==> config.mk <==
export PLATFORM = asap7
export DESIGN_NAME = merge3_sched
export DESIGN_NICKNAME = d
export VERILOG_FILES = /design/src/rtl/merge3_sched.sv
export SDC_FILE = /design/constraint.sdc
export NUM_CORES = 1
export LEC_CHECK = 0
export ABC_AREA = 1
export BUFFER_PORTS_ARGS = -buffer_cell BUFx2_ASAP7_75t_R
export CAP_MARGIN = 20
export CORE_MARGIN = 1
export CORE_UTILIZATION = 35
export CORNER = WC
export DETAILED_ROUTE_END_ITERATION = 10
export PLACE_DENSITY = 0.66
export REMOVE_ABC_BUFFERS = 1
export SLEW_MARGIN = 20
export SYNTH_ARGS = -nofsm -noshare
export SYNTH_HDL_FRONTEND = slang
export SYNTH_SLANG_ARGS = --single-unit
==> constraint.sdc <==
# times in ps, capacitances in fF
create_clock -name clk -period 680 [get_ports clk]
set_input_delay 136 -clock clk [delete_from_list [all_inputs] [get_ports clk]]
set_output_delay 136 -clock clk [all_outputs]
set_load 1 [all_outputs]
==> src/rtl/merge3_sched.sv <==
// merge3_sched: three-channel token scheduler, JOIN (all three) or round-robin ARB, one token outstanding
module merge3_sched #(
  parameter int CNT_W = 8
) (
  input  logic             clk,
  input  logic             rst,
  input  logic             i_mode,
  input  logic             i_drive0,
  input  logic             i_drive1,
  input  logic             i_drive2,
  output logic             o_free0,
  output logic             o_free1,
  output logic             o_free2,
  output logic             o_driveNext,
  input  logic             i_freeNext,
  output logic [2:0]       o_grant,
  output logic             o_busy,
  output logic [CNT_W-1:0] o_issueCnt,
  output logic             o_err
);
  typedef enum logic [1:0] {IDLE, ISSUE, WAIT_FREE} state_t;
  state_t     state, state_nxt;
  logic [2:0] pend, pend_nxt, drv, rel, free_q;
  logic [1:0] ptr, p1, p2, win;
  logic       go, acc, err_nxt;
  // rel holds the channels released this cycle; a coincident new drive re-sets them
  always_comb begin
    drv       = {i_drive2, i_drive1, i_drive0};
    acc       = state == WAIT_FREE && i_freeNext;
    rel       = acc ? o_grant : 3'b000;
    p1        = ptr == 2'd2 ? 2'd0 : ptr + 2'd1;
    p2        = ptr == 2'd0 ? 2'd2 : ptr - 2'd1;
    win       = pend[ptr] ? ptr : pend[p1] ? p1 : p2;
    go        = state == IDLE && (i_mode ? |pend : &pend);
    pend_nxt  = drv | (pend & ~rel);
    err_nxt   = (i_freeNext && state != WAIT_FREE) || |(drv & pend & ~rel);
    state_nxt = state == IDLE  ? (go ? ISSUE : IDLE) :
                state == ISSUE ? WAIT_FREE :
                (acc ? IDLE : WAIT_FREE);
  end
  always_ff @(posedge clk) begin
    if (rst) begin
      state      <= IDLE;
      pend       <= 3'b000;
      ptr        <= 2'd0;
      o_grant    <= 3'b000;
      free_q     <= 3'b000;
      o_issueCnt <= '0;
      o_err      <= 1'b0;
    end else begin
      state  <= state_nxt;
      pend   <= pend_nxt;
      free_q <= rel;
      o_err  <= o_err | err_nxt;
      if (go) begin
        o_issueCnt <= o_issueCnt + CNT_W'(1);
        o_grant    <= i_mode ? 3'b001 << win : 3'b111;
        if (i_mode) ptr <= win == 2'd2 ? 2'd0 : win + 2'd1;
      end else if (acc) begin
        o_grant <= 3'b000;
      end
    end
  end
  assign o_driveNext = state == ISSUE;
  assign o_busy      = state != IDLE;
  assign {o_free2, o_free1, o_free0} = free_q;
endmodule

== Word level (Yosys, flattened, before mapping) ==
Index checks and enable logic that the tools add are counted.

* Register bits: 22
* Output and inout bits: 17
* Logic and storage cells: 55

* Reduce and logical (&&, ||, !) cells: 12
* Bitwise operators: 6
* Equality and inequality tests: 5
* Muxes and demuxes: 18
* Shift operators: 1
* Order comparisons: 2
* Add/subtract/negate cells: 4

{| class="wikitable"
|+ Operator list
! kind !! number
|-
| two-way mux 2 bit || 8
|-
| two-way mux 3 bit || 4
|-
| bitwise AND 3 bit || 3
|-
| adder 8 x 1 -> 8 bit, second input constant || 1
|-
| == test 2 bit, second input constant || 3
|-
| less-than comparator 2 x 3 -> 1 bit, second input constant || 2
|-
| OR reduction 3 bit || 2
|-
| adder 2 x 1 -> 2 bit, second input constant || 2
|-
| binary-select mux 1 bit (select 2 bit) || 2
|-
| logical NOT 2 bit || 2
|-
| two-way mux 1 bit || 4
|-
| nonzero test 2 bit || 2
|-
| logical AND 1 bit || 3
|-
| inverter 3 bit || 1
|-
| bitwise OR 3 bit || 1
|-
| AND reduction 3 bit || 1
|-
| left shift 1 x 2 -> 3 bit, first input constant || 1
|-
| == test 2 x 1 -> 1 bit, second input constant || 1
|-
| != test 2 bit, second input constant || 1
|-
| AND reduction 2 bit || 1
|-
| subtractor 2 x 1 -> 2 bit, second input constant || 1
|-
| logical OR 1 bit || 1
|-
| bitwise OR 1 bit || 1
|}

== Depth between registers and ports, before layout ==
Gate-level depths: netlist of the first run.

* Depth after elaboration: 9
* Mapped depth: 8
* Mapped depth without buffers: 7

== Worst setup path before layout of the first run ==
Ideal clock, no wire load.

* Path kind: input port to flip-flop
* From: input port i_mode
* To: register o_issueCnt[0]
* Slack: 310.8 ps
* Required time: 650.9 ps
* Library setup time: 29.1 ps
* Path buffers: 0
* Cell stages on the path: 7
* Data arrival time: 340.1 ps
* Cell sequence: INVx3 AO21x1 AO21x2 NOR2x2 INVx1 NAND2x1 AND3x2

* Cells in the longest elaborated chain, start to end: 2

{| class="wikitable"
|+ Ends and longest elaborated chain
! item !! RTL line !! source
|-
| start, declared || 7 || <nowiki>input logic i_mode,</nowiki>
|-
| two-way mux 1 bit || 34 || <nowiki>go = state == IDLE && (i_mode ? |pend : &pend);</nowiki>
|-
| logical AND 1 bit || 34 ||
|-
| end signal, assigned || 56 || <nowiki>o_issueCnt <= o_issueCnt + CNT_W'(1);</nowiki>
|-
| end, declared || 18 || <nowiki>output logic [CNT_W-1:0] o_issueCnt,</nowiki>
|}

Every way passes these cells.
A chain may end at the register's enable or synchronous reset.

== Final worst setup path of the first run ==
* From: register state[1]
* To: output port o_driveNext

* Cells in the longest elaborated chain, start to end: 1

{| class="wikitable"
|+ Ends and longest elaborated chain
! item !! RTL line !! source
|-
| start, declared || 22 || <nowiki>state_t state, state_nxt;</nowiki>
|-
| start signal, assigned || 51 || <nowiki>state <= state_nxt;</nowiki>
|-
| == test 2 x 1 -> 1 bit || 64 || <nowiki>assign o_driveNext = state == ISSUE;</nowiki>
|-
| end, declared || 14 || <nowiki>output logic o_driveNext,</nowiki>
|}

Every way passes these cells.

==> results of run 1 <==
## area by class of cell
class | count | area [µm²]
clock buffers | 3 | 0.219
repair buffers | 23 | 1.68
flip-flops and latches | 22 | 6.42
inverters | 30 | 1.40
fillers | 264 | 26.9
multi-input cells | 88 | 9.27
well taps | 50 | 1.46
clock inverters | 1 | 0.0729
## how the worst min path moves through the flow
| stage | start | endpoint | slack [ps] |
|---|---|---|---|
| 2_1_floorplan | o_issueCnt[1] | o_issueCnt[1] | 92 |
| 3_3_place_gp | o_err | o_err | 97 |
| 3_5_place_dp | o_err | o_err | 98 |
| 4_1_cts | i_drive0 | pend[0] | 90 |
| 5_1_grt | i_drive2 | pend[2] | 90 |
| 6_report | i_drive0 | pend[0] | 91 |
## registers in the layout, indices dropped and copies added (netlist names)
name / cells
pend: 3
ptr: 2
state: 2
o_err: 1
o_issueCnt: 8
o_grant: 3
free_q: 3
## worst register-to-register path, delay by kind of cell (launching register included)
family	cells	stage delay [ps]
flip-flops	1	112
AO/OA/AOI/OAI	2	90
buffers and inverters	1	50
AND/OR/NAND/NOR	3	121
## cell usage in the layout, fill, tap and decap left out
master	synthesis	layout
OA22x2	1	1
AOI21x1	11	11
INVx1	25	25
OAI21x1	5	5
DFFHQNx1	22	22
OA21x2	5	5
NAND2x2	2	2
AO21x2	1	1
INVx2	4	4
OR3x1	1	1
AND2x2	4	4
AOI221x1	1	1
AND3x1	6	6
NOR2x2	2	2
NOR2x1	8	8
NOR3x1	1	1
INVx3	1	2
BUFx2	1	26
AOI211x1	1	1
XOR2x2	3	3
AND3x2	1	1
NAND2x1	19	19
NAND3x1	3	3
AO21x1	13	13
## power by group through the flow
stage	Clock [mW]	Combinational (mW)	Sequential [mW]
6_report	0.0133	0.0142	0.0340
2_1_floorplan	0	0.0111	0.0350
5_1_grt	0.0142	0.0150	0.0341
3_5_place_dp	0	0.0143	0.0352
3_3_place_gp	0	0.0140	0.0352
4_1_cts	0.0136	0.0143	0.0340
## cells by family (layout without fill, tap and decap cells)
family,count (synthesis),count (layout),synth area share
simple gates,47,47,0.266
compound gates,38,38,0.236
buf+inv,33,57,0.104
flops,22,22,0.366
xor+xnor,3,3,0.0275
## through the flow
step / instance area (µm²) / cells / power, mW / setup slack, ps
4_1_cts: 20.5 / 217 / 0.0619 / 257
3_3_place_gp: 20.2 / 213 / 0.0492 / 220
6_report: 20.5 / 217 / 0.0615 / 258
3_5_place_dp: 20.2 / 213 / 0.0495 / 214
5_1_grt: 20.5 / 217 / 0.0634 / 250
2_1_floorplan: 17.1 / 140 / 0.0461 / 271
## routing by layer
metal  up-vias  wire length (µm)  track usage
M1         497                 -            -
M2         601               118       0.0931
M3          55               141       0.0974
M4          15                22       0.0171
M5           0                12       0.0189
M6           0                 0            0
M7           -                 0            0
==> impl_metrics.json, run 1 <==
{
  "outcome": "completed",
  "chipWidth_um": 9.07,
  "switching_power_mw": 0.0192,
  "ys_ff_latch": 22,
  "synthArstFlopShare": 0,
  "synth.most_common_cell": "INVx1",
  "syn_to_final_growth_pct": 17.1,
  "setup_tns_ps": 0,
  "worstMarginPinSlew_ps": 155,
  "ys_types": 26,
  "insertion_delay_ps": 72,
  "power_per_cell_area_nw_per_um2": 3000,
  "finalClockSkew_ps": 8.34,
  "grt_setup_unrepaired": "no",
  "crit_cells": 3,
  "die_h_um": 9.07,
  "max-slew-margin-rel": 0.515,
  "synth_top_area_frac": 0.366,
  "cp_cell_sequence": "INVx1 -> NOR2x1 -> BUFx2",
  "antennaDiodeCount": 0,
  "critPathCaptureType": "output pin",
  "fmax_ghz": 2.37,
  "synth_top_area_cell": "DFFHQNx1",
  "clockBufferDepth": 2,
  "swShare": 0.313,
  "synthTopCellsByArea": "DFFHQNx1 37%, NAND2x1 9.5%, AOI21x1 7.3%",
  "comb_power_share": 0.231,
  "cts_setup_buffers": 0,
  "criticalPathCategory": "register to output pin",
  "drt_pass1_iterations": 2,
  "grt_use_total": 0.0467,
  "post_drt_wl_per_cell_um": 1.35,
  "holdPathStages": 3,
  "routed_wl_um": 294,
  "leakagePower_nw": 241,
  "start_util": 0.370,
  "final_layout_size_suffix_gt1_frac": 0.305,
  "finalHoldViolCount": 0,
  "path_clk_slew_ps": 57,
  "hold_ws_ps": 90.7,
  "die-area_um2": 82.3,
  "maxCapViolCount": 0,
  "port_buffers": 23,
  "max_stage_delay_ps": 110,
  "cts_sinks": 22,
  "startpoint_type": "register",
  "worst-endpoint-required_ps": 544,
  "cts-root-buf": "BUFx2",
  "numCtsBuffers": 3,
  "overflow": 0,
  "hpwl_um": 238,
  "vias_per_cell": 5.38,
  "report.final.slew_viol_count": 0,
  "fp-row-count": 25,
  "fin_crit_ps": 422,
  "timing.final.crit_share": 0.620,
  "ant_nets": 0,
  "cts-htree-levels": 1,
  "cts_resized": 0,
  "cp_data_arrival_time_ps": 286,
  "holdBufCountCts": 0,
  "hp-class": "input pin to register",
  "ys.flop_type": "DFFHQNx1",
  "core-area_um2": 47.4,
  "seqPwrFrac": 0.552,
  "worst-path-max-fanout": 3,
  "path_buf_inv": 2,
  "intPower_mw": 0.0420,
  "slowest_stage": "DFFHQNx1",
  "syn_inst": 143,
  "fin_nets": 175,
  "grt_pass1_wl_um": 475,
  "syn_area_per_cell_um2": 0.122,
  "io_pins": 24,
  "endpoint": "o_driveNext",
  "ys.warnings.count": 1,
  "r2r_end": "o_issueCnt[0]",
  "synth_area_um2": 17.5,
  "grt_max_degree": 14,
  "r2r_slack_ps": 290,
  "r2r_cells": 6,
  "dr.first_iter.drc_count": 4,
  "worstReg2RegStart": "pend[0]",
  "crit_start": "state[1]",
  "clkPwrFrac": 0.217,
  "vias": 1168,
  "grt_pass1_vias": 1171,
  "synth_commonest_cells": "25 x INVx1, 22 x DFFHQNx1, 19 x NAND2x1",
  "ir_worst_vdd_mv": 0.731,
  "route.detailed.drc": 0,
  "finalSetupViolations": 0,
  "ys_seq_area_frac": 0.366,
  "cpLargestDelayFamily": "flip-flops",
  "gp_congestion": 0.517,
  "utilization": 0.433,
  "cts_tree": "built"
}
Note: power is estimated with default switching activity, not from simulation.
==> run 2: changes to the inputs <==
==> constraint.sdc (replaced) <==
# times in ps, capacitances in fF
create_clock -name clk -period 410 [get_ports clk]
set_input_delay 82 -clock clk [delete_from_list [all_inputs] [get_ports clk]]
set_output_delay 82 -clock clk [all_outputs]
set_load 1 [all_outputs]
==> run 2 against run 1 <==
Net effect: global-route usage increased by 0.17 points; sequential power increased by 64%; cell count increased by 2.8%; clock skew decreased by 0.11 ps; combinational power increased by 76%; die area unchanged; non-clock buffer count increased by 6; count of clock-buffer cells in the layout unchanged; sequential share of layout area decreased by 0.65 points; clock power increased by 68%; first-iteration DRC count increased by 100%; largest cell class unchanged.
==> impl_metrics.json, run 2 (synthesis gave the netlist of run 1 again) <==
{
  "route.detailed.drc": 0,
  "routed_wl_um": 295,
  "gp_congestion": 0.508,
  "grt_setup_unrepaired": "no",
  "ant_nets": 0,
  "holdBufCountCts": 0,
  "finalClockSkew_ps": 8.24,
  "max-slew-margin-rel": 0.717,
  "dr.first_iter.drc_count": 8,
  "worstMarginPinSlew_ps": 90.5,
  "antennaDiodeCount": 0,
  "power_per_cell_area_nw_per_um2": 4920,
  "die-area_um2": 82.3,
  "startpoint_type": "register",
  "max_stage_delay_ps": 112,
  "hp-class": "input pin to register",
  "layout_common_cells": "32 x BUFx2, 25 x INVx1, 22 x DFFHQNx1",
  "cp_cell_sequence": "AO21x1 -> AO21x2 -> NOR2x2 -> BUFx2 -> NAND2x1 -> AND3x2",
  "finalSetupViolations": 0,
  "largest_register_ffs": 8,
  "fp-row-count": 25,
  "report.final.slew_viol_count": 0,
  "criticalPathCategory": "register to register",
  "fmax_ghz": 2.69,
  "outcome": "completed",
  "wl_m3_um": 147,
  "cts_sinks": 22,
  "regArea_um2": 6.42,
  "maxCapViolCount": 0,
  "worst-path-max-fanout": 10,
  "hpwl_um": 243,
  "vias_per_cell": 5.25,
  "cp_data_arrival_time_ps": 422,
  "fill_cells": 250,
  "ir_worst_vdd_mv": 1.37,
  "clockBufferDepth": 2,
  "io_pins": 24,
  "cts-htree-levels": 1,
  "finalHoldViolCount": 0,
  "dr_wl_m4_um": 27,
  "grt_pass1_vias": 1173,
  "critPathCaptureType": "register",
  "die_h_um": 9.07,
  "numCtsBuffers": 3,
  "path_clk_slew_ps": 62,
  "timing.final.crit_share": 0.907,
  "drt_pass1_iterations": 2,
  "final_layout_size_suffix_gt1_frac": 0.329,
  "wl_m2_um": 109,
  "insertion_delay_ps": 72,
  "worst-endpoint-required_ps": 461,
  "post_drt_wl_per_cell_um": 1.32,
  "cts_resized": 0,
  "core-area_um2": 47.4,
  "port_buffers": 23,
  "hold_ws_ps": 32.4,
  "overflow": 0,
  "regMostFlops": "o_issueCnt",
  "cts-root-buf": "BUFx2",
  "start_util": 0.370,
  "chipWidth_um": 9.07,
  "cts_tree": "built",
  "cts_setup_buffers": 0,
  "total_power_mw": 0.103,
  "fin_nets": 181,
  "leakagePower_nw": 248,
  "grt_pass1_wl_um": 493,
  "r2r_slack_ps": 38,
  "setup_tns_ps": 0,
  "syn_to_final_growth_pct": 19.6,
  "final_common_cell": "BUFx2",
  "vias": 1171,
  "grt_use_total": 0.0485,
  "grt_max_degree": 14,
  "multi_input_area_um2": 9.27,
  "fin_crit_ps": 372,
  "slowest_stage": "DFFHQNx1"
}
-- run 2: changes by cell type in the layout (fill, tap and decap cells not counted), sizes merged --
cell  delta
BUF      +6
-- run 2: worst max-delay path, delay by kind of cell (launching register included) --
kind            cells  cell delay, ps
compound gates      2              76
flops               1             112
simple gates        3             108
buf+inv             1              52
-- run 2: metal layers --
layer,track usage,up-vias,part of all wire
M5,0.0162,0,0.037
M3,0.104,51,0.50
M2,0.0889,595,0.37
M6,0,0,0
M7,0,-,0
M1,-,509,-
M4,0.0253,16,0.092
-- run 2: cell type report --
cell class | instances | area share
well taps | 50 | 0.0696
clock inverters | 1 | 0.00348
repair buffers | 29 | 0.101
inverters | 30 | 0.0668
multi-input cells | 88 | 0.443
flip-flops and latches | 22 | 0.306
clock buffers | 3 | 0.0104
-- run 2: where the power goes --
| part | total, mW | internal (mW) | switching (mW) |
|---|---|---|---|
| logic | 0.0250 | 0.0105 | 0.0143 |
| registers | 0.0559 | 0.0533 | 0.00252 |
| clock network | 0.0223 | 0.00679 | 0.0155 |
-- run 2: worst paths after layout --
check           start            end  cells after the start
max           pend[0]  o_issueCnt[0]                      6
min          i_drive0        pend[0]                      3
max reg2reg   pend[0]  o_issueCnt[0]                      6
min reg2reg     o_err          o_err                      3
-- run 2: metrics by stage --
step,instance area (µm²),std cells,util,setup WS (ps)
after floorplan,17.1,140,-,43.3
after global placement,20.7,219,0.436,28.1
after detailed placement,20.7,219,0.436,21.9
after CTS,21.0,223,0.442,37.0
after global routing,21.0,223,0.442,25.1
final,21.0,223,0.442,38.2
==> run 3: changes to the inputs <==
--- a/config.mk
+++ b/config.mk
@@ -12,7 +12,7 @@
 export CORE_UTILIZATION = 35
 export CORNER = WC
 export DETAILED_ROUTE_END_ITERATION = 10
-export PLACE_DENSITY = 0.66
+export PLACE_DENSITY = 0.68
 export REMOVE_ABC_BUFFERS = 1
 export SLEW_MARGIN = 20
 export SYNTH_ARGS = -nofsm -noshare
==> constraint.sdc (replaced) <==
# times in ps, capacitances in fF
create_clock -name clk -period 340 [get_ports clk]
set_input_delay 68 -clock clk [delete_from_list [all_inputs] [get_ports clk]]
set_output_delay 68 -clock clk [all_outputs]
set_load 1 [all_outputs]
==> run 3 against run 2 <==
Net effect: the run now ends with negative setup slack unresolved; non-clock buffer count grew 16; via count grew 7.7%; first-iteration DRC count grew 110%; largest power group unchanged; largest cell class unchanged; sequential share of layout area shrank 2.3 points; count of clock-buffer cells in the layout grew 1; clock power grew 32%.
==> impl_metrics.json, run 3 (synthesis gave the netlist of run 1 again) <==
{
  "outcome": "finished with violations",
  "violations": "negative setup slack",
  "intPower_mw": 0.0923,
  "grt_pass1_vias": 1317,
  "stdcell_area_um2": 22.7,
  "dr.first_iter.drc_count": 17,
  "leakagePower_nw": 283,
  "critPathCaptureType": "output pin",
  "cts-htree-levels": 1,
  "path_clk_slew_ps": 58,
  "worstMarginPinSlew_ps": 92.1,
  "fin_crit_ps": 345,
  "core-area_um2": 47.4,
  "largest_register_ffs": 8,
  "finalClockSkew_ps": 6.53,
  "die_h_um": 9.07,
  "routed_wl_um": 319,
  "fin_cells": 240,
  "fp-row-count": 25,
  "pre_cts_ws_ps": -11.9,
  "setup_slack_ps": -4.55,
  "total_power_mw": 0.133,
  "route.detailed.drc": 0,
  "switching_power_mw": 0.0401,
  "final_common_cell": "BUFx2",
  "regMostFlops": "o_issueCnt",
  "fmax_ghz": 2.90,
  "syn_to_final_growth_pct": 29.4,
  "holdBufCountCts": 0,
  "io_pins": 24,
  "max_stage_delay_ps": 102,
  "vias_per_cell": 5.25,
  "layout_common_cells": "43 x BUFx2, 23 x INVx1, 22 x DFFHQNx1",
  "slowest_stage": "DFFHQNx1",
  "comb_power_share": 0.275,
  "vias": 1261,
  "utilization": 0.478,
  "hpwl_um": 268,
  "cts_sinks": 22,
  "cts_tree": "built",
  "cp_common_cell": "BUFx2",
  "place_area_um2": 21.8,
  "max-slew-margin-rel": 0.712,
  "setup_tns_ps": -4.55,
  "power_per_cell_area_nw_per_um2": 5860,
  "wl_m3_um": 171,
  "ir_worst_vdd_mv": 1.36,
  "drt_pass1_iterations": 3,
  "start_util": 0.370,
  "seqPwrFrac": 0.504,
  "hp-class": "input pin to register",
  "finalHoldViolCount": 0,
  "criticalPathCategory": "register to output pin",
  "grt_max_degree": 13,
  "port_buffers": 23,
  "cts-root-buf": "BUFx2",
  "maxCapViolCount": 0,
  "grt_use_total": 0.0520,
  "startpoint_type": "register",
  "wl_m2_um": 113,
  "timing.final.crit_share": 1.01,
  "dp_cells": 234,
  "worst-path-max-fanout": 4,
  "dr_wl_m4_um": 22,
  "grt_setup_unrepaired": "yes",
  "report.final.slew_viol_count": 0,
  "post_drt_wl_per_cell_um": 1.33,
  "chipWidth_um": 9.07,
  "ant_nets": 0,
  "swShare": 0.302,
  "overflow": 0,
  "antennaDiodeCount": 0,
  "final_layout_size_suffix_gt1_frac": 0.411,
  "grt_pass1_wl_um": 533,
  "gp_congestion": 0.491,
  "clockBufferDepth": 2,
  "cp_data_arrival_time_ps": 277,
  "fin_nets": 198,
  "insertion_delay_ps": 70,
  "finalSetupViolations": 1,
  "hold_ws_ps": 22.4,
  "die-area_um2": 82.3,
  "numCtsBuffers": 3,
  "clkPwrFrac": 0.222,
  "worst-endpoint-required_ps": 272,
  "cp_cell_sequence": "BUFx2 -> NOR2x1 -> BUFx2"
}
==> run 3: layer usage <==
metal,up-vias,GRT usage,share of wire
M1,544,-,-
M2,658,0.0933,0.35
M3,43,0.121,0.54
M4,16,0.0176,0.069
M5,0,0.0179,0.034
M6,0,0,0
M7,-,0,0
==> run 3: timing repair <==
action,CTS,global route
endpoints found under the setup margin,2,11
pin swaps,1,2
resized for setup,5,5
cloned,1,0
setup buffers,1,0
==> run 3: cell type report <==
type                       instances  area [µm²]
tap                               50        1.46
clock buffer                       4       0.335
inverter                          30        1.43
multi-input combinational         89        9.49
sequential                        22        6.42
fill                             244        24.7
timing repair buffer              45        3.53
==> run 3: power by group through the flow <==
stage          combinational (mW)  clock, mW  sequential, mW
6_report                   0.0364     0.0294          0.0669
2_1_floorplan              0.0221          0          0.0699
3_5_place_dp               0.0340          0          0.0696
5_1_grt                    0.0385     0.0312          0.0671
3_3_place_gp               0.0335          0          0.0695
4_1_cts                    0.0356     0.0297          0.0669
==> run 3: final timing paths <==
kind / start / to / slack (ps) / cells after the start
worst max-delay path: state[0] / o_driveNext / -5 / 3
worst min-delay path: i_drive0 / pend[0] / 22 / 3
worst max register to register: state[1] / o_grant[1] / 2 / 8
worst min register to register: o_grant[2] / free_q[2] / 97 / 2
==> run 3: critical path, delay by kind of cell (launching register included) <==
kind | cells | cell delay (ps)
AND/OR/NAND/NOR | 1 | 22
buffers and inverters | 2 | 82
flip-flops | 1 | 102
